$ cat src/rtl/max_pool_sched_if.sv
// Signal bundle for max_pool_sched: job control, input line stream, pool-unit link, output line stream.
// master = the sequencer, slave = the host / stream side around it.
interface max_pool_sched_if #(
   parameter int LEN_W = 16
) ();
   logic             start;
   logic [LEN_W-1:0] num_lines;
   logic             busy;
   logic             done;

   logic [511:0]     in_data;
   logic             in_valid;
   logic             in_ready;

   logic [127:0]     pool_in;
   logic [31:0]      pool_out;

   logic [511:0]     out_data;
   logic             out_valid;
   logic             out_ready;
   logic             out_last;

   logic [31:0]      perf_stall;

   modport master (
      input  start, num_lines, in_data, in_valid, pool_out, out_ready,
      output busy, done, in_ready, pool_in, out_data, out_valid, out_last, perf_stall
   );

   modport slave (
      output start, num_lines, in_data, in_valid, pool_out, out_ready,
      input  busy, done, in_ready, pool_in, out_data, out_valid, out_last, perf_stall
   );
endinterface

$ cat src/rtl/max_pool_sched.sv
// Time-shares one external 4-to-1 signed max-pool unit over 512-bit lines, packing 16 results per output line.
// Define POOL_PERF_CNT_EN to build the saturating output-backpressure counter on perf_stall.
module max_pool_sched #(
   parameter int LEN_W = 16
) (
   input  logic             clk,
   input  logic             rst_n,
   max_pool_sched_if.master bus,
   output logic [1:0]       dbg_state_o
);

   // Streams transfer on a rising edge where valid and ready are both high; a producer
   // holding valid keeps its data (and out_last) stable until that edge.

   typedef enum logic [1:0] {
      S_IDLE = 2'd0,
      S_LOAD = 2'd1,
      S_POOL = 2'd2,
      S_EMIT = 2'd3
   } state_e;

   state_e           state_q;
   logic [LEN_W-1:0] remaining_q;
   logic [1:0]       k_q;
   logic [1:0]       g_q;
   logic [511:0]     line_q;
   logic [511:0]     acc_q;
   logic             busy_q;
   logic             done_q;
   logic             in_ready_q;
   logic             out_valid_q;
   logic             out_last_q;

   logic             start_acc;
   logic             in_hs;
   logic             out_hs;
   logic [3:0]       slot;
   logic             last_window;
   logic             group_full;
   logic             job_drained;

   assign start_acc   = (state_q == S_IDLE) && bus.start;
   assign in_hs       = in_ready_q && bus.in_valid;
   assign out_hs      = out_valid_q && bus.out_ready;
   assign slot        = {k_q, g_q};
   assign last_window = (g_q == 2'd3);
   assign group_full  = (k_q == 2'd3);
   assign job_drained = (remaining_q == '0);

   always_ff @(posedge clk) begin
      if (!rst_n) begin
         state_q     <= S_IDLE;
         remaining_q <= '0;
         k_q         <= 2'd0;
         g_q         <= 2'd0;
         line_q      <= '0;
         acc_q       <= '0;
         busy_q      <= 1'b0;
         done_q      <= 1'b0;
         in_ready_q  <= 1'b0;
         out_valid_q <= 1'b0;
         out_last_q  <= 1'b0;
      end else begin
         done_q <= 1'b0;
         case (state_q)
            S_IDLE: begin
               if (start_acc) begin
                  remaining_q <= bus.num_lines;
                  k_q         <= 2'd0;
                  acc_q       <= '0;
                  if (bus.num_lines == '0) begin
                     done_q <= 1'b1;
                  end else begin
                     state_q    <= S_LOAD;
                     busy_q     <= 1'b1;
                     in_ready_q <= 1'b1;
                  end
               end
            end

            S_LOAD: begin
               if (in_hs) begin
                  line_q      <= bus.in_data;
                  remaining_q <= remaining_q - LEN_W'(1);
                  g_q         <= 2'd0;
                  in_ready_q  <= 1'b0;
                  state_q     <= S_POOL;
               end
            end

            // One window per cycle; the pool unit answers combinationally from pool_in.
            S_POOL: begin
               acc_q[{slot, 5'b0} +: 32] <= bus.pool_out;
               g_q                       <= g_q + 2'd1;
               if (last_window) begin
                  if (group_full || job_drained) begin
                     state_q     <= S_EMIT;
                     out_valid_q <= 1'b1;
                     out_last_q  <= job_drained;
                  end else begin
                     k_q        <= k_q + 2'd1;
                     state_q    <= S_LOAD;
                     in_ready_q <= 1'b1;
                  end
               end
            end

            S_EMIT: begin
               if (out_hs) begin
                  acc_q       <= '0;
                  k_q         <= 2'd0;
                  out_valid_q <= 1'b0;
                  out_last_q  <= 1'b0;
                  if (job_drained) begin
                     state_q <= S_IDLE;
                     busy_q  <= 1'b0;
                     done_q  <= 1'b1;
                  end else begin
                     state_q    <= S_LOAD;
                     in_ready_q <= 1'b1;
                  end
               end
            end

            default: begin
               state_q <= S_IDLE;
            end
         endcase
      end
   end

   assign bus.busy      = busy_q;
   assign bus.done      = done_q;
   assign bus.in_ready  = in_ready_q;
   assign bus.pool_in   = line_q[{g_q, 7'b0} +: 128];
   assign bus.out_data  = acc_q;
   assign bus.out_valid = out_valid_q;
   assign bus.out_last  = out_last_q;
   assign dbg_state_o   = state_q;

`ifdef POOL_PERF_CNT_EN
   logic [31:0] perf_q;
   logic [31:0] perf_d;

   always_comb begin
      perf_d = perf_q;
      if (start_acc) begin
         perf_d = '0;
      end else if (out_valid_q && !bus.out_ready && (perf_q != 32'hFFFF_FFFF)) begin
         perf_d = perf_q + 32'd1;
      end
   end

   always_ff @(posedge clk) begin
      if (!rst_n) begin
         perf_q <= '0;
      end else begin
         perf_q <= perf_d;
      end
   end

   assign bus.perf_stall = perf_q;
`else
   assign bus.perf_stall = 32'd0;
`endif

endmodule

$ cat src/flat_wrapper.sv
// flat-port wrapper written by rule: the top's interface ports become plain ports
module max_pool_sched_flat 
#(
   parameter int LEN_W = 16
)
  (clk, rst_n, dbg_state_o, bus_start, bus_num_lines, bus_in_data, bus_in_valid, bus_pool_out, bus_out_ready, bus_busy, bus_done, bus_in_ready, bus_pool_in, bus_out_data, bus_out_valid, bus_out_last, bus_perf_stall);
  max_pool_sched_if #(.LEN_W(LEN_W)) bus_i ();
  input  logic clk;
  input  logic rst_n;
  output logic [1:0] dbg_state_o;
  input wire logic [$bits(bus_i.start)-1:0] bus_start;
  input wire logic [$bits(bus_i.num_lines)-1:0] bus_num_lines;
  input wire logic [$bits(bus_i.in_data)-1:0] bus_in_data;
  input wire logic [$bits(bus_i.in_valid)-1:0] bus_in_valid;
  input wire logic [$bits(bus_i.pool_out)-1:0] bus_pool_out;
  input wire logic [$bits(bus_i.out_ready)-1:0] bus_out_ready;
  output wire logic [$bits(bus_i.busy)-1:0] bus_busy;
  output wire logic [$bits(bus_i.done)-1:0] bus_done;
  output wire logic [$bits(bus_i.in_ready)-1:0] bus_in_ready;
  output wire logic [$bits(bus_i.pool_in)-1:0] bus_pool_in;
  output wire logic [$bits(bus_i.out_data)-1:0] bus_out_data;
  output wire logic [$bits(bus_i.out_valid)-1:0] bus_out_valid;
  output wire logic [$bits(bus_i.out_last)-1:0] bus_out_last;
  output wire logic [$bits(bus_i.perf_stall)-1:0] bus_perf_stall;
  assign bus_i.start = bus_start;
  assign bus_i.num_lines = bus_num_lines;
  assign bus_i.in_data = bus_in_data;
  assign bus_i.in_valid = bus_in_valid;
  assign bus_i.pool_out = bus_pool_out;
  assign bus_i.out_ready = bus_out_ready;
  assign bus_busy = bus_i.busy;
  assign bus_done = bus_i.done;
  assign bus_in_ready = bus_i.in_ready;
  assign bus_pool_in = bus_i.pool_in;
  assign bus_out_data = bus_i.out_data;
  assign bus_out_valid = bus_i.out_valid;
  assign bus_out_last = bus_i.out_last;
  assign bus_perf_stall = bus_i.perf_stall;
  max_pool_sched #(.LEN_W(LEN_W)) u_core (.clk(clk), .rst_n(rst_n), .bus(bus_i), .dbg_state_o(dbg_state_o));
endmodule
$ cat config.mk
export PLATFORM = ihp-sg13g2
export DESIGN_NAME = max_pool_sched_flat
export DESIGN_NICKNAME = d
export VERILOG_FILES = /design/src/rtl/max_pool_sched_if.sv /design/src/rtl/max_pool_sched.sv /design/src/flat_wrapper.sv
export SDC_FILE = /design/constraint.sdc
export NUM_CORES = 2
export LEC_CHECK = 0
export BUFFER_PORTS_ARGS = -buffer_cell sg13g2_buf_1
export CAP_MARGIN = 20
export CORE_MARGIN = 24
export CORE_UTILIZATION = 35
export DETAILED_ROUTE_END_ITERATION = 8
export GPL_ROUTABILITY_DRIVEN = 0
export SETUP_SLACK_MARGIN = 0.4
export SLEW_MARGIN = 20
export SYNTH_ARGS = -nofsm -noshare
export SYNTH_HDL_FRONTEND = slang
export SYNTH_SLANG_ARGS = --single-unit
export TNS_END_PERCENT = 20
$ cat constraint.sdc
create_clock -name clk -period 1.6 [get_ports clk]
set_clock_uncertainty 0.05 [all_clocks]
set_input_delay 0.32 -clock clk [delete_from_list [all_inputs] [get_ports clk]]
set_output_delay 0.32 -clock clk [all_outputs]
set_load 0.01 [all_outputs]
Word level (Yosys, flattened, before mapping)
Cells that the tools add are included.
{"block": "totals", "output_inout_bits": 679, "elab_cells": 98, "register_bits": 1051}
{"block": "op_classes", "n_reduce_logical": 21, "muxes": 45, "shift": 3, "add_sub_neg": 4, "eq_ne": 14}
{"operator": "one-hot mux 512 bit (3 select lines)", "n": 1}
{"operator": "two-way mux 512 bit", "n": 2}
{"operator": "bitwise mux 512 bit", "n": 1}
{"operator": "variable shift 32 x 11 -> 512 bit (first input constant)", "n": 1}
{"operator": "indexed part select 32 x 11 -> 512 bit", "n": 1}
{"operator": "indexed part select 512 x 10 -> 128 bit", "n": 1}
{"operator": "zero test 16 bit", "n": 2}
{"operator": "two-way mux 16 bit", "n": 2}
{"operator": "one-hot mux 16 bit (2 select lines)", "n": 1}
{"operator": "two-way mux 2 bit", "n": 11}
{"operator": "two-way mux 1 bit", "n": 19}
{"operator": "subtractor 16 x 1 -> 16 bit (second input constant)", "n": 1}
{"operator": "AND reduction 5 bit", "n": 3}
{"operator": "!= test 2 x 1 -> 1 bit (second input constant)", "n": 6}
{"operator": "negation 9 -> 11 bit", "n": 1}
{"operator": "== test 2 bit (second input constant)", "n": 4}
{"operator": "one-hot mux 1 bit (2 select lines)", "n": 4}
{"operator": "one-hot mux 2 bit (4 select lines)", "n": 1}
{"operator": "nonzero test 2 bit", "n": 4}
{"operator": "AND reduction 7 bit", "n": 1}
{"operator": "!= test 2 bit (second input constant)", "n": 3}
{"operator": "one-hot mux 2 bit (3 select lines)", "n": 1}
{"operator": "AND reduction 3 bit", "n": 2}
{"operator": "adder 2 x 1 -> 2 bit (second input constant)", "n": 2}
{"operator": "9 further kinds", "n": 12}

Longest topological paths before layout
{"block": "logic_depth", "depth_word": 5, "depth_mapped": 11}

Worst setup path after synthesis
No wires, ideal clock.
{"block": "synth_path", "path_kind": "register -> output", "from": "register u_core.g_q[0]", "to": "output port bus_pool_in[40]", "arrival_time_ns": 1.017, "slack_ns": 0.213, "t_required_ns": 1.230, "stages_incl_launch_ff": 5, "path_cell_list": "dfrbpq_1 > buf_2 > buf_2 > buf_1 > mux4_1"}
{"block": "synth_between", "elab_chain_cells": 1}
{"item": "start: declaration", "line": "max_pool_sched.sv:25", "rtl": "logic [1:0] g_q;"}
{"item": "start signal: assignment", "line": "max_pool_sched.sv:94", "rtl": "g_q <= g_q + 2'd1;"}
{"item": "indexed part select 512 x 10 -> 128 bit", "line": "max_pool_sched.sv:135", "rtl": "assign bus.pool_in = line_q[{g_q, 7'b0} +: 128];"}
{"item": "end: declaration", "line": "flat_wrapper.sv:20", "rtl": "output wire logic [$bits(bus_i.pool_in)-1:0] bus_pool_in;"}
No other way between the ends.

Worst setup path after layout
{"block": "layout_path", "from": "register u_core.g_q[0]", "to": "output port bus_pool_in[108]"}
Same word-level chain as after synthesis.

==> flow_summary.yaml <==
timing:
  timing.final.ws_setup_ns: -0.253
  tightest_slew_ns: 0.386
  min_period_ns: 1.85
  setup_viol: 150
  hold_viol: 0
  final.setup.tns_ns: -19.95
  clock.fmax_mhz: 540
  drv_fanout: 1
  min_period_over_period_pct: 116
  rsz0062_at_grt: "yes"
  finalMaxSlewViolations: 0
  maxSlewHeadroom_pct: 84.6
routing:
  drc: 0
  antenna_left: 0
  wirelength_mm: 334
  drt_iter0_drc: 5052
  wl_metal3_mm: 159
  dr.pass1.iters: 5
  metal4WireLength_mm: 28.0
  vias: 49500
  avgRoutedWirePerCell_um: 41.6
  wl_metal2_mm: 144
  highest_layer: "Metal5"
  viasPerCell: 6.16
floorplanning:
  ios: 1244
  die-height_um: 542
  dieArea_um2: 294000
  core-area_um2: 242000
  start_util_pct: 35.2
  n_tap_cell: 0
  rows: 130
  die_x_um: 542
yosys:
  synth-compound-area-share_pct: 13.0
  synth_area_um2: 85400
  syn_avg_cell_area_um2: 18.6
  synth-xor-area-share_pct: 0.0170
  yosysUniqueCellTypes: 34
  synth-simple-area-share_pct: 15.1
  synthCells: 4583
  muxShareOfSynthArea_pct: 5.74
  synth-seq-cells: 1051
  ys_seq_area_share_pct: 60.3
  synth_comb_area_leader: "simple AND/OR/NAND/NOR gates"
  yosysWarnings: 1
global_routing:
  grt_overflow: 0
  grt_pass1_wl_mm: 431
  grt_use_total_pct: 13.3
  antenna_found_initial: 4
  grt_max_degree: 17
  grt_pass1_vias: 47500
min_path:
  hold_path_depth: 2
  min_path_type: "flip-flop to flip-flop"
critical_path:
  required_ns: 1.23
  crit_type: "flip-flop to output pin"
  cp.arrival_ns: 1.48
  reg2reg_depth: 13
  crit_fanout: 7
  worstSetupEndpointType: "output pin"
  startpoint_type: "flip-flop"
placed_design:
  portBuffers: 1211
  place_area_um2: 105000
  place_hpwl_mm: 239
finish:
  area_growth_pct: 50.0
  final_common_cell: "buf_1"
  mostFrequentLayoutCells: "buf_1 (1,527), tiehi (1,051), dfrbpq_1 (1,047)"
  nFillCells: 12400
  final_nets: 8598
  final_area_um2: 128000
  layout-drive-gt1-share_pct: 9.87
cts:
  numCtsBuffers: 181
  clock_path_buffers: 4
  cts_sinks: 1051
  h-tree-depth: 5
  tritoncts: "built"
  root_buffer: "buf_16"
  clkLatencyLatePin_ns: 0.48
  clk_pin_slew_ns: 0.03
pwr:
  power_mw: 67.2
  vdd_drop_max_v: 0.0167
  leakage_nw: 8260
  p_per_area_nw_per_um2: 525
job:
  max_cap_viol_count: 0
status:
  status: "finished, violations left"
  violations: "fanout limit, setup timing"
-- power by group --
group	internal [mW]	switching, mW
sequential	36.2	0.198
clock	16.9	8.71
combinational	2.39	2.88
-- critical path, cell delays in order, from the launching register on --
cell	delay, ns
dfrbpq_2	0.20
buf_16	0.09
buf_8	0.10
buf_8	0.10
buf_4	0.12
mux4_1	0.27
buf_2	0.11
-- cells in the mapped netlist, drive strengths merged --
cell    count  share of area [%]
a221oi      5              0.085
tiehi       1             0.0085
inv        10              0.066
or3         3              0.045
and3        2              0.030
dfrbpq   1051                 60
xnor2       1              0.017
o21ai      42               0.45
or2         9              0.096
and2       72               0.77
mux2        1              0.021
tielo       1             0.0085
nand3b      3              0.045
nor2b       4              0.043
a21oi     531                5.7
buf       563                5.8
a21o       39               0.58
nor2      505                4.3
nand3      28               0.30
nand2    1049                8.9
a22oi     492                6.3
nor4       10               0.15
nand2b     11               0.12
nand4       3              0.038
or4         2              0.034
mux4      128                5.7
nor3       17               0.19
-- logic make-up (layout without fill, tap and decap cells) --
family                 after synthesis  after routing
XOR/XNOR                             1              1
AND/OR/NAND/NOR                   1718           1718
other                                2           1085
AO/OA/AOI/OAI                     1109           1109
multiplexers                       129            129
flip-flops                        1051           1051
buffers and inverters              573           2946
-- registers in the layout, indices dropped and copies added (netlist names) --
name                  flops
u_core.line_q           512
u_core.g_q                2
u_core.k_q                2
u_core.dbg_state_o        2
u_core.bus.out_valid      1
u_core.bus.busy           1
u_core.bus.in_ready       1
u_core.remaining_q       16
u_core.bus.done           1
u_core.bus.out_data     512
u_core.bus.out_last       1
-- area by class of cell --
type	count	area (um^2)	share of cell area, %
clock buffers	186	8420	6.57
multi-input cells	2957	29100	22.8
repair buffers	2749	31000	24.2
diodes	2	10.9	0.00850
flip-flops and latches	1051	51500	40.2
clock inverters	1	7.26	0.00567
tie cells	1083	7860	6.14
inverters	10	56.2	0.0439
-- path summary, 6_finish.rpt --
path                                    startpoint                 endpoint  slack, ns
worst max-delay path                 u_core.g_q[0]         bus_pool_in[108]      -0.25
worst min-delay path            u_core.line_q[396]       u_core.line_q[396]       0.24
worst max register to register       u_core.g_q[0]  u_core.bus.out_data[91]      -0.12
worst min register to register  u_core.line_q[396]       u_core.line_q[396]       0.24
-- metrics by stage --
stage | utilization (%) | hold slack [ns] | std cells | worst slack (ns)
after global routing | 52.8 | -0.0811 | 8038 | -0.687
after global placement | 43.4 | 0.231 | 7099 | -0.132
final | 52.8 | 0.244 | 8039 | -0.253
after detailed placement | 43.4 | 0.239 | 7103 | -0.286
after floorplan | - | 0.227 | 5664 | 0.363
after CTS | 51.1 | 0.00763 | 7832 | -0.328
-- routing by layer --
metal	global-route usage [%]	up-vias
Metal1	-	22500
Metal4	1.20	275
Metal2	28.3	23700
Metal3	23.6	3098
Metal5	0.352	-
-- what timing repair did --
item | in CTS | in global routing
hold buffers | 512 | 164
resized for setup | 279 | 156
setup buffers | 30 | 41
endpoints found under the setup margin | 1666 | 1697
cloned | 0 | 0
pin swaps | 18 | 35
endpoints found under the hold margin | 512 | 330
(Power assumes the default switching activity.)
